[src/rtl/pe_mac_cell_pkg.sv]
// Shared definitions for the systolic PE: data widths, FSM states, Q-format slice.
package pe_mac_cell_pkg;

    localparam int DATA_W = 16;
    localparam int FRAC_W = 13;

    typedef enum logic [1:0] {
        ST_IDLE = 2'd0,
        ST_MUL  = 2'd1,
        ST_DONE = 2'd2,
        ST_ADD  = 2'd3
    } pe_state_e;

    // Bring a full-width Q4.26 product back to Q2.13: keep the sign, drop the
    // two integer guard bits below it (no saturation), truncate the fraction.
    function automatic logic [DATA_W-1:0] q_slice(input logic [2*DATA_W-1:0] prod);
        return {prod[2*DATA_W-1], prod[FRAC_W+DATA_W-2:FRAC_W]};
    endfunction

endpackage

[src/rtl/pe_seq_mult.sv]
// Radix-2 signed shift-add multiplier, one multiplier bit per clock.
// I_START loads the operands; O_DONE is high during the cycle whose closing
// edge writes the final product, so O_PROD is valid from the following cycle.
module pe_seq_mult #(
    parameter int WIDTH = 16
) (
    input  logic               I_CLK,
    input  logic               I_RST_N,
    input  logic               I_START,
    input  logic [WIDTH-1:0]   I_A,
    input  logic [WIDTH-1:0]   I_B,
    output logic               O_DONE,
    output logic [2*WIDTH-1:0] O_PROD
);

    localparam int CNT_W = $clog2(WIDTH + 1);

    logic [CNT_W-1:0]   cnt;
    logic [2*WIDTH-1:0] mcand;
    logic [2*WIDTH-1:0] acc;
    logic [2*WIDTH-1:0] addend;
    logic [WIDTH-1:0]   mplier;

    // Partial product for this step; the multiplier MSB carries weight -2^(WIDTH-1)
    always_comb begin
        addend = '0;
        if (mplier[0]) begin
            addend = (cnt == CNT_W'(1)) ? -mcand : mcand;
        end
    end

    // Down-counting iteration register, shifting multiplicand/multiplier, accumulator
    always_ff @(posedge I_CLK or negedge I_RST_N) begin
        if (!I_RST_N) begin
            cnt    <= '0;
            mcand  <= '0;
            mplier <= '0;
            acc    <= '0;
        end else if (I_START) begin
            cnt    <= CNT_W'(WIDTH);
            mcand  <= {{WIDTH{I_A[WIDTH-1]}}, I_A};
            mplier <= I_B;
            acc    <= '0;
        end else if (cnt != '0) begin
            acc    <= acc + addend;
            mcand  <= mcand << 1;
            mplier <= mplier >> 1;
            cnt    <= cnt - CNT_W'(1);
        end
    end

    assign O_DONE = (cnt == CNT_W'(1));
    assign O_PROD = acc;

endmodule

[src/rtl/pe_mac_cell.sv]
// Systolic-array PE: OUT = X*W + D in Q2.13, X forwarded right, result shifted down.
//
//  state   | meaning
//  --------+-------------------------------------------------------------
//  IDLE    | waiting for X, W and D valid together; accept captures all
//  MUL     | sequential multiplier running (16 clocks)
//  DONE    | product ready, O_MUL_DONE pulse; result register loads here
//  ADD     | O_OUT shows the new result, O_OUT_VLD pulse
module pe_mac_cell
    import pe_mac_cell_pkg::*;
(
    input  logic              I_CLK,
    input  logic              I_RST_N,
    input  logic              I_X_VLD,
    input  logic [DATA_W-1:0] I_X,
    input  logic              I_W_VLD,
    input  logic [DATA_W-1:0] I_W,
    input  logic              I_D_VLD,
    input  logic [DATA_W-1:0] I_D,
    output logic              O_X_VLD,
    output logic [DATA_W-1:0] O_X,
    output logic              O_MUL_DONE,
    output logic              O_OUT_VLD,
    output logic [DATA_W-1:0] O_OUT
);

    pe_state_e             state;
    pe_state_e             state_nxt;
    logic                  all_vld;
    logic                  accept;
    logic                  load_out;
    logic                  mul_done;
    logic [2*DATA_W-1:0]   prod;
    logic [DATA_W-1:0]     d_q;

    assign all_vld = I_X_VLD & I_W_VLD & I_D_VLD;

    // State register
    always_ff @(posedge I_CLK or negedge I_RST_N) begin
        if (!I_RST_N) begin
            state <= ST_IDLE;
        end else begin
            state <= state_nxt;
        end
    end

    // Next-state logic
    always_comb begin
        state_nxt = state;
        unique case (state)
            ST_IDLE: if (all_vld)  state_nxt = ST_MUL;
            ST_MUL:  if (mul_done) state_nxt = ST_DONE;
            ST_DONE: state_nxt = ST_ADD;
            ST_ADD:  state_nxt = ST_IDLE;
            default: state_nxt = ST_IDLE;
        endcase
    end

    // Output / control decode from the registered state
    always_comb begin
        accept     = 1'b0;
        load_out   = 1'b0;
        O_MUL_DONE = 1'b0;
        O_OUT_VLD  = 1'b0;
        unique case (state)
            ST_IDLE: accept = all_vld;
            ST_MUL:  ;
            ST_DONE: begin
                O_MUL_DONE = 1'b1;
                load_out   = 1'b1;
            end
            ST_ADD:  O_OUT_VLD = 1'b1;
            default: ;
        endcase
    end

    // Operand capture; X is forwarded straight from its capture register
    always_ff @(posedge I_CLK or negedge I_RST_N) begin
        if (!I_RST_N) begin
            O_X     <= '0;
            O_X_VLD <= 1'b0;
            d_q     <= '0;
        end else begin
            O_X_VLD <= accept;
            if (accept) begin
                O_X <= I_X;
                d_q <= I_D;
            end
        end
    end

    // Result register: truncated product plus partial sum, wrapping
    always_ff @(posedge I_CLK or negedge I_RST_N) begin
        if (!I_RST_N) begin
            O_OUT <= '0;
        end else if (load_out) begin
            O_OUT <= q_slice(prod) + d_q;
        end
    end

    pe_seq_mult #(
        .WIDTH (DATA_W)
    ) u_mult (
        .I_CLK   (I_CLK),
        .I_RST_N (I_RST_N),
        .I_START (accept),
        .I_A     (I_X),
        .I_B     (I_W),
        .O_DONE  (mul_done),
        .O_PROD  (prod)
    );

endmodule

[config.mk]
export PLATFORM = asap7
export DESIGN_NAME = pe_mac_cell
export DESIGN_NICKNAME = d
export VERILOG_FILES = /design/src/rtl/pe_mac_cell_pkg.sv /design/src/rtl/pe_seq_mult.sv /design/src/rtl/pe_mac_cell.sv
export SDC_FILE = /design/constraint.sdc
export NUM_CORES = 1
export LEC_CHECK = 0
export BUFFER_PORTS_ARGS = -buffer_cell BUFx2_ASAP7_75t_R
export CAP_MARGIN = 20
export CORE_ASPECT_RATIO = 1.5
export CORE_UTILIZATION = 45
export CORNER = WC
export DETAILED_ROUTE_END_ITERATION = 8
export PLACE_DENSITY = 0.66
export SLEW_MARGIN = 5
export SYNTH_ARGS = -nofsm -noshare
export SYNTH_HDL_FRONTEND = slang
export SYNTH_SLANG_ARGS = --single-unit
[constraint.sdc]
# times in ps, capacitances in fF
create_clock -name I_CLK -period 850 [get_ports I_CLK]
set_clock_uncertainty 5 [all_clocks]
set_input_delay 42.5 -clock I_CLK [delete_from_list [all_inputs] [get_ports I_CLK]]
set_output_delay 42.5 -clock I_CLK [all_outputs]
set_load 2 [all_outputs]
==> results.json, run 1 <==
{
  "outcome": "completed",
  "antenna_cells": 0,
  "finalCriticalPeriod_ps": 836,
  "ys_warn_count": 1,
  "worstMarginPinSlew_ps": 234,
  "min_period_over_period_pct": 98.4,
  "max_freq_ghz": 1.20,
  "async_reset_ff_share_pct": 100,
  "worst-path-max-fanout": 4,
  "netlist_instances": 1298,
  "routed-via-count": 13000,
  "synth_seq_cells": 136,
  "required_ps": 926,
  "ys_seq_area_share_pct": 30.7,
  "die_area_um2": 456,
  "synth.area.top_cells": "DFFASRHQNx1 31%, AO21x1 9.4%, XNOR2x2 5.3%",
  "floorplan.rows": 87,
  "clk_root_buffer_cell": "BUFx8",
  "start_util_pct": 45.5,
  "cts_buffers": 17,
  "drt-initial-drc-count": 237,
  "grt_pass1_wl_um": 6010,
  "cts_tree": "done",
  "grt_max_degree": 90,
  "p_leak_nw": 1980,
  "cap_violations": 0,
  "hold_class": "in2reg",
  "clkSinkCount": 136,
  "routed_wl_um": 3780,
  "maxSlewViolCount": 0,
  "clock_path_buffers": 2,
  "cts.reportedPaths.clkPinSlew_ps": 21,
  "path_delay_family": "adder cells",
  "slew_headroom_pct": 26.9,
  "crit_slowest_cell": "DFFASRHQNx1",
  "dp_slack_ps": 13.0,
  "ant_nets": 0,
  "grt_use_total_pct": 10.1,
  "via_per_inst": 7.27,
  "yosysTopAreaCellShare_pct": 30.7,
  "crit_path_max_incr_delay_ps": 103,
  "cpMostUsedCell": "MAJx2",
  "switching_share_pct": 41.6,
  "grt_pass1_vias": 12200,
  "drive_gt1_share_pct": 38.5,
  "place_congestion": 0.606,
  "p_sw_mw": 0.703,
  "drt_pass1_iterations": 4,
  "port-buffer-count": 87,
  "worstSetupEndpointType": "flop",
  "setup_viol": 0,
  "die_w_um": 17.8,
  "dpl.hpwl_um": 2790,
  "synthTopCellsByCount": "181 x AO21x1, 136 x DFFASRHQNx1, 111 x INVx1",
  "p_seq_share_pct": 20.0,
  "placed_area_um2": 182,
  "netlist_area_um2": 168,
  "worstSetupStartpointType": "flop",
  "crit_buf_inv": 1,
  "power_frac_clock_pct": 11.8,
  "drc": 0,
  "stdcell_area_um2": 197,
  "overflow": 0,
  "critPathKind": "reg2reg",
  "syn_area_per_cell_um2": 0.129,
  "route.detailed.wl_per_inst_um": 2.12,
  "p_comb_share_pct": 68.2,
  "rsz0062_at_grt": "true",
  "arrival_ps": 912,
  "crit_chain": "OA22x2 > OA21x2 > AO21x1 > INVx2 > FAx1 > MAJx2 > MAJx2 > MAJx2 > MAJx2 > MAJx2 > MAJx2 > MAJx2 > MAJx2 > MAJx2 > MAJx2 > XNOR2x2 > OA21x2",
  "core_um2": 369,
  "num_io_pins": 88,
  "power_density_mw_per_mm2": 8570,
  "die_h_um": 25.7,
  "clk_latency_ps": 117,
  "fin_ws_ps": 13.6,
  "yosysMostFrequentCell": "AO21x1",
  "finalHoldViolCount": 0,
  "peakVddDrop_v": 0.00362,
  "cts_htree_levels": 4,
  "synth.distinct_cells": 54,
  "ys.flop_type": "DFFASRHQNx1",
  "nets": 1650,
  "intPower_mw": 0.985,
  "yosysTopAreaCell": "DFFASRHQNx1",
  "synthToLayoutAreaGrowth_pct": 17.4
}
-- layer usage --
metal | track usage [%] | up-vias | wire, µm
M7 | 0 | - | 0
M4 | 2.07 | 73 | 269
M3 | 23.1 | 625 | 2080
M6 | 0 | 0 | 2
M5 | 2.63 | 2 | 99
M2 | 20.6 | 7270 | 1330
M1 | - | 4984 | -
-- state kept, by name, indices dropped and copies added, names as in the netlist --
signal,count
d_q,16
u_mult.O_PROD,32
O_X_VLD,1
O_X,16
u_mult.mcand,32
u_mult.cnt,5
state,2
u_mult.mplier,16
O_OUT,16
-- worst paths after layout --
| kind | startpoint | end | slack, ps | depth (start not counted) |
|---|---|---|---|---|
| setup / recovery | d_q[1] | O_OUT[14] | 14 | 17 |
| hold / removal | I_W[12] | u_mult.mplier[12] | 5 | 4 |
| setup reg to reg | d_q[1] | O_OUT[14] | 14 | 17 |
| hold reg to reg | O_X[0] | O_X[0] | 78 | 1 |
| max in group asynchronous | I_RST_N | O_X[15] | 733 | 4 |
| min in group asynchronous | I_RST_N | O_OUT[0] | 14 | 4 |
-- cells by family after synthesis --
logic type	share of synthesized area, %
DFF	30.7
other	0.0260
buffers and inverters	7.42
AOI/OAI and AO/OA	25.6
xor gates and xnor gates	7.87
adders and majority gates	2.71
and+or+nand+nor	25.7
-- power by group through the flow --
stage	clock, mW	sequential, mW	combinational (mW)
floorplan	0	0.319	1.03
global placement	0	0.340	1.13
detailed placement	0	0.341	1.13
CTS	0.201	0.339	1.14
global route	0.207	0.345	1.21
finish	0.199	0.339	1.15
-- worst register-to-register path, stage by stage, from the launching register on --
cell and delay [ps]:
DFFASRHQNx1 103, OA22x2 56, OA21x2 38, AO21x1 37, INVx2 16, FAx1 32, MAJx2 50, MAJx2 45
MAJx2 48, MAJx2 47, MAJx2 46, MAJx2 42, MAJx2 42, MAJx2 45, MAJx2 40, MAJx2 40
XNOR2x2 43, OA21x2 30
-- repair_timing --
action                                  4_1_cts  5_1_grt
hold buffers                                 88        6
endpoints found under the setup margin        0        1
setup buffers                                 0        5
endpoints found under the hold margin       132        6
-- layout by cell type (no fill, tap or decap), types with 4 or more instances in the layout --
| cell type | netlist | final |
|---|---|---|
| AND2x2 | 79 | 79 |
| AND3x1 | 62 | 62 |
| AND3x4 | 4 | 4 |
| AND4x1 | 37 | 37 |
| AND5x1 | 7 | 7 |
| AO21x1 | 181 | 181 |
| AO21x2 | 4 | 4 |
| AO221x1 | 7 | 7 |
| AO22x1 | 4 | 4 |
| AO31x2 | 9 | 9 |
| AOI211x1 | 10 | 10 |
| AOI21x1 | 26 | 26 |
| BUFx16f | 0 | 16 |
| BUFx2 | 76 | 225 |
| BUFx3 | 8 | 4 |
| BUFx6f | 7 | 4 |
| DFFASRHQNx1 | 136 | 136 |
| INVx1 | 111 | 108 |
| MAJx2 | 30 | 30 |
| NAND2x1 | 53 | 53 |
| NAND3x1 | 11 | 11 |
| NOR2x1 | 64 | 64 |
| OA211x2 | 42 | 42 |
| OA21x2 | 40 | 40 |
| OA22x2 | 4 | 4 |
| OA31x2 | 5 | 5 |
| OAI21x1 | 47 | 47 |
| OAI22x1 | 5 | 5 |
| OR2x2 | 36 | 36 |
| OR3x1 | 52 | 52 |
| OR4x1 | 16 | 16 |
| OR5x1 | 11 | 11 |
| TIEHIx1 | 1 | 136 |
| XNOR2x1 | 4 | 4 |
| XNOR2x2 | 56 | 56 |
| XOR2x2 | 21 | 21 |
-- cell type report --
cell class,count,area (µm²)
fillers,1933,172
multi-input cells,956,104
flip-flops and latches,136,51.6
repair buffers,236,17.7
tie cells,136,5.95
clock buffers,18,5.51
well taps,174,5.07
inverters,111,4.93
clock inverters,14,2.62
-- metrics by stage --
step	setup TNS, ps	power, mW	hold slack, ps	instances	utilization (%)
final	0	1.69	4.86	1781	53.5
after global routing	-1.61	1.76	0.348	1781	53.5
after CTS	0	1.68	0.237	1770	53.2
after detailed placement	0	1.48	71.4	1650	49.3
after global placement	0	1.47	71.4	1650	49.3
after floorplan	-12.0	1.35	9.25	1433	-
Note: power is estimated with default switching activity, not from simulation.
==> run 2, diff against run 1 <==
Settings changed: CORE_ASPECT_RATIO 1.5 to unset, SKIP_CTS_REPAIR_TIMING set to 1.
==> run 2 against run 1 <==
  * Utilization is 0.25 points lower
  * Global-route usage is 0.15 points higher
  * Clock-buffer cell count is 2 higher
  * Clock power is 30% lower
  * Power is 1.1% lower
  * Wire length is 3.8% higher
==> results.json, run 2 (same netlist as run 1, synthesis figures left out) <==
{
  "outcome": "completed",
  "p_seq_share_pct": 20.6,
  "hold_class": "in2reg",
  "port-buffer-count": 87,
  "fin_ws_ps": 7.22,
  "dr_wl_m4_um": 326,
  "fill_cells": 1905,
  "start_util_pct": 45.5,
  "required_ps": 939,
  "slew_headroom_pct": 27.6,
  "clk_root_buffer_cell": "BUFx4",
  "clock_path_buffers": 2,
  "maxSlewViolCount": 0,
  "rsz0062_at_grt": "true",
  "routed-via-count": 13400,
  "r2r-start": "u_mult.O_PROD[14]",
  "dp_cells": 1623,
  "drt-m2-wl_um": 1510,
  "antenna_cells": 0,
  "power_frac_clock_pct": 8.4,
  "p_leak_nw": 1970,
  "worstMarginPinSlew_ps": 232,
  "arrival_ps": 932,
  "dp_slack_ps": 9.58,
  "wl_m3_um": 2020,
  "grt_pass1_vias": 11400,
  "stdcell_count": 1794,
  "drt_pass1_iterations": 4,
  "cts_tree": "done",
  "intPower_mw": 0.965,
  "ant_nets": 0,
  "dpl.hpwl_um": 2880,
  "finalHoldViolCount": 0,
  "power_density_mw_per_mm2": 8500,
  "floorplan.rows": 71,
  "worstSetupEndpointType": "flop",
  "finalCriticalPeriod_ps": 843,
  "clk_latency_ps": 129,
  "regArea_um2": 51.6,
  "min_period_over_period_pct": 99.2,
  "via_per_inst": 7.48,
  "startpoint": "u_mult.O_PROD[14]",
  "core_um2": 370,
  "cts.reportedPaths.clkPinSlew_ps": 25,
  "routed_wl_um": 3920,
  "peakVddDrop_v": 0.00235,
  "die_h_um": 21.3,
  "drive_gt1_share_pct": 40.2,
  "r2r_slack_ps": 7,
  "clkSinkCount": 136,
  "drc": 0,
  "r2r-end": "O_OUT[14]",
  "setup_viol": 0,
  "synthToLayoutAreaGrowth_pct": 17.0,
  "cap_violations": 0,
  "grt_use_total_pct": 10.2,
  "mostFrequentLayoutCell": "BUFx2",
  "nets": 1697,
  "worstSetupStartpointType": "flop",
  "rr_worst_depth": 17,
  "num_io_pins": 88,
  "cts_buffers": 17,
  "die_area_um2": 455,
  "grt_max_degree": 81,
  "die_w_um": 21.3,
  "layout_common_cells": "272 x BUFx2, 181 x AO21x1, 136 x DFFASRHQNx1, 136 x TIEHIx1, 108 x INVx1",
  "drt-initial-drc-count": 343,
  "p_sw_mw": 0.705,
  "route.detailed.wl_per_inst_um": 2.19,
  "multi_input_area_um2": 104,
  "switching_share_pct": 42.2,
  "grt_pass1_wl_um": 5950,
  "p_comb_share_pct": 71.1,
  "place_congestion": 0.621,
  "cp-endpoint": "O_OUT[14]",
  "worst-path-max-fanout": 4,
  "critPathKind": "reg2reg",
  "cts_htree_levels": 4,
  "max_freq_ghz": 1.19,
  "overflow": 0
}
==> run 2: power by group through the flow <==
stage	sequential [mW]	clock [mW]	combinational (mW)
detailed placement	0.345	0	1.14
global placement	0.344	0	1.13
CTS	0.342	0.141	1.15
global route	0.349	0.146	1.24
floorplan	0.319	0	1.03
finish	0.344	0.140	1.19
==> run 2: area by class of cell <==
| cell class | count | area share (%) |
|---|---|---|
| Clock inverter | 10 | 0.549 |
| Inverter | 111 | 2.51 |
| Tie cell | 136 | 3.02 |
| Tap cell | 142 | 2.11 |
| Timing Repair Buffer | 283 | 10.8 |
| Multi-Input combinational cell | 956 | 52.9 |
| Clock buffer | 20 | 1.93 |
| Sequential cell | 136 | 26.2 |
==> run 2: metal layers <==
layer / part of all wire, % / track usage [%] / vias up
M1: - / - / 5073
M2: 39 / 24.0 / 7557
M4: 8.3 / 2.28 / 60
M7: 0 / 0 / -
M6: 0 / 0 / 0
M5: 1.6 / 2.02 / 0
M3: 51 / 21.3 / 732
==> run 2: how the worst min path moves through the flow <==
stage / cells after the start / endpoint / slack [ps] / startpoint
after floorplan: 0 / O_OUT[0] / 9 / I_RST_N
after global placement: 1 / O_X[6] / 55 / I_RST_N
after detailed placement: 1 / O_X[6] / 60 / I_RST_N
after CTS: 1 / O_X[6] / -87 / I_RST_N
after global routing: 3 / u_mult.mcand[28] / 0.3 / I_X[15]
final: 3 / u_mult.mcand[28] / 6 / I_X[15]
==> run 2: critical path: stages (launching register included) <==
cell	delay [ps]
DFFASRHQNx1	105
OA22x2	53
OA21x2	37
AO21x1	36
INVx2	16
FAx1	37
MAJx2	52
MAJx2	45
MAJx2	47
MAJx2	47
MAJx2	46
MAJx2	43
MAJx2	42
MAJx2	44
MAJx2	41
MAJx2	40
XNOR2x2	43
OA21x2	29
==> run 2: stage by stage <==
stage | cell area (µm²) | TNS (ps) | power, mW | hold slack (ps) | utilization, %
after floorplan | 174 | -12.0 | 1.35 | 9.25 | -
after global placement | 181 | 0 | 1.48 | 54.6 | 49.1
after detailed placement | 181 | 0 | 1.49 | 59.7 | 49.1
after CTS | 186 | 0 | 1.63 | -86.9 | 50.4
after global routing | 197 | -13.0 | 1.74 | 0.255 | 53.2
final | 197 | 0 | 1.67 | 6.49 | 53.2
==> run 3, diff against run 2 <==
Settings changed: CORE_UTILIZATION 45 to 35, PLACE_DENSITY 0.66 to 0.54.
==> run 3 against run 2 <==
  * Cell count is 0.56% higher
  * Highest routed layer unchanged
  * Critical path depth unchanged
  * Largest power group unchanged
  * The flow now finishes with violations (negative hold slack)
  * Sequential share of layout area shrank 0.43 points
  * Global-route usage down 1.4 points
  * Critical path type unchanged
  * Design area increased by 1.7%
  * Clock power increased by 44%
  * Critical endpoint unchanged
  * Register-to-register slack gained 4 ps
  * Via count shrank 0.34%
  * Power up 3.6%
  * Largest cell class unchanged
  * Worst setup slack gained 4.2 ps
==> results.json, run 3 (same netlist as run 1, synthesis figures left out) <==
{
  "outcome": "finished with violations",
  "violations": "negative hold slack",
  "grt_pass1_wl_um": 6240,
  "switching_share_pct": 42.1,
  "antenna_cells": 0,
  "power_density_mw_per_mm2": 8670,
  "setup_viol": 0,
  "clk_latency_ps": 123,
  "num_io_pins": 88,
  "start_util_pct": 35.6,
  "crit_slowest_cell": "DFFASRHQNx1",
  "drc": 0,
  "holdWs_ps": -2.72,
  "die_h_um": 23.9,
  "layout_common_cells": "261 x BUFx2, 181 x AO21x1, 136 x DFFASRHQNx1, 136 x TIEHIx1, 108 x INVx1",
  "total_power_mw": 1.73,
  "intPower_mw": 1.00,
  "clk_root_buffer_cell": "BUFx8",
  "synthToLayoutAreaGrowth_pct": 19.0,
  "final_core_util_pct": 42.3,
  "stdcell_count": 1804,
  "arrival_ps": 917,
  "routed-via-count": 13400,
  "p_comb_share_pct": 68.5,
  "worstMarginPinSlew_ps": 318,
  "power_frac_clock_pct": 11.7,
  "drt-initial-drc-count": 416,
  "cap_violations": 0,
  "floorplan.rows": 80,
  "required_ps": 928,
  "worstSetupEndpointType": "flop",
  "worstSetupStartpointType": "flop",
  "maxSlewViolCount": 0,
  "core_um2": 472,
  "clock_path_buffers": 2,
  "die_area_um2": 572,
  "cpMostUsedCell": "MAJx2",
  "cts_htree_levels": 4,
  "p_seq_share_pct": 19.8,
  "die_w_um": 23.9,
  "dpl.hpwl_um": 3050,
  "overflow": 0,
  "nets": 1687,
  "place_congestion": 0.606,
  "min_period_over_period_pct": 98.7,
  "grt_use_total_pct": 8.79,
  "finalHoldViolCount": 2,
  "mostFrequentLayoutCell": "BUFx2",
  "clkSinkCount": 136,
  "stdcell_area_um2": 200,
  "slew_headroom_pct": 0.777,
  "via_per_inst": 7.41,
  "drt_pass1_iterations": 4,
  "cts.reportedPaths.clkPinSlew_ps": 21,
  "grt_pass1_vias": 11400,
  "rsz0062_at_grt": "true",
  "dp_cells": 1642,
  "hold_class": "in2async",
  "worst-path-max-fanout": 4,
  "routed_wl_um": 4190,
  "finalCriticalPeriod_ps": 839,
  "peakVddDrop_v": 0.00400,
  "cts_tree": "done",
  "port-buffer-count": 87,
  "grt_max_degree": 73,
  "crit_chain": "OA22x2 > OA21x2 > AO21x1 > INVx2 > FAx1 > MAJx2 > MAJx2 > MAJx2 > MAJx2 > MAJx2 > MAJx2 > MAJx2 > MAJx2 > MAJx2 > MAJx2 > XNOR2x2 > OA21x2",
  "ant_nets": 0,
  "tns_ps": 0,
  "dp_slack_ps": 8.48,
  "drive_gt1_share_pct": 39.9,
  "p_sw_mw": 0.729,
  "critPathKind": "reg2reg",
  "crit_path_max_incr_delay_ps": 102,
  "route.detailed.wl_per_inst_um": 2.32,
  "cts_buffers": 17,
  "p_leak_nw": 2020,
  "fin_ws_ps": 11.4,
  "max_freq_ghz": 1.19,
  "placed_area_um2": 182
}
run 3: critical path: cells and delay by family, from the launching register on:
family	cells	cell delay, ps
AO/OA/AOI/OAI	4	155
XOR/XNOR	1	43
flip-flops	1	102
adder cells (fa/ha/maj)	11	480
buffers and inverters	1	16
run 3: cell type report:
| class | count | area [µm²] |
|---|---|---|
| multi-input combinational | 956 | 104 |
| timing repair buffer | 273 | 20.5 |
| clock buffer | 17 | 5.31 |
| fill | 2420 | 272 |
| tie | 136 | 5.95 |
| sequential | 136 | 51.6 |
| inverter | 111 | 4.93 |
| clock inverter | 15 | 3.02 |
| tap | 160 | 4.67 |
run 3: final timing paths:
| path | depth (start not counted) | endpoint | from | slack (ps) |
|---|---|---|---|---|
| max | 17 | O_OUT[14] | d_q[1] | 11 |
| min | 4 | u_mult.O_PROD[4] | I_RST_N | -3 |
| max reg2reg | 17 | O_OUT[14] | d_q[1] | 11 |
| min reg2reg | 1 | O_X[0] | O_X[0] | 78 |
| max in group asynchronous | 4 | u_mult.mcand[22] | I_RST_N | 741 |
| min in group I_CLK | 4 | d_q[9] | I_D[9] | 4 |
run 3: power groups by stage:
stage               logic [mW]  registers [mW]  clock network (mW)
floorplan                 1.03           0.319                   0
global placement          1.15           0.346                   0
detailed placement        1.15           0.346                   0
CTS                       1.15           0.344               0.205
global route              1.24           0.351               0.212
finish                    1.19           0.344               0.202
run 3: metal layers:
metal	wire length (µm)	track usage, %	vias up	share of wire (%)
M1	-	-	5055	-
M2	1800	21.3	7698	43
M3	2060	17.7	557	49
M4	262	2.22	66	6.3
M5	67	1.76	0	1.6
M6	0	0	0	0
M7	0	0	-	0
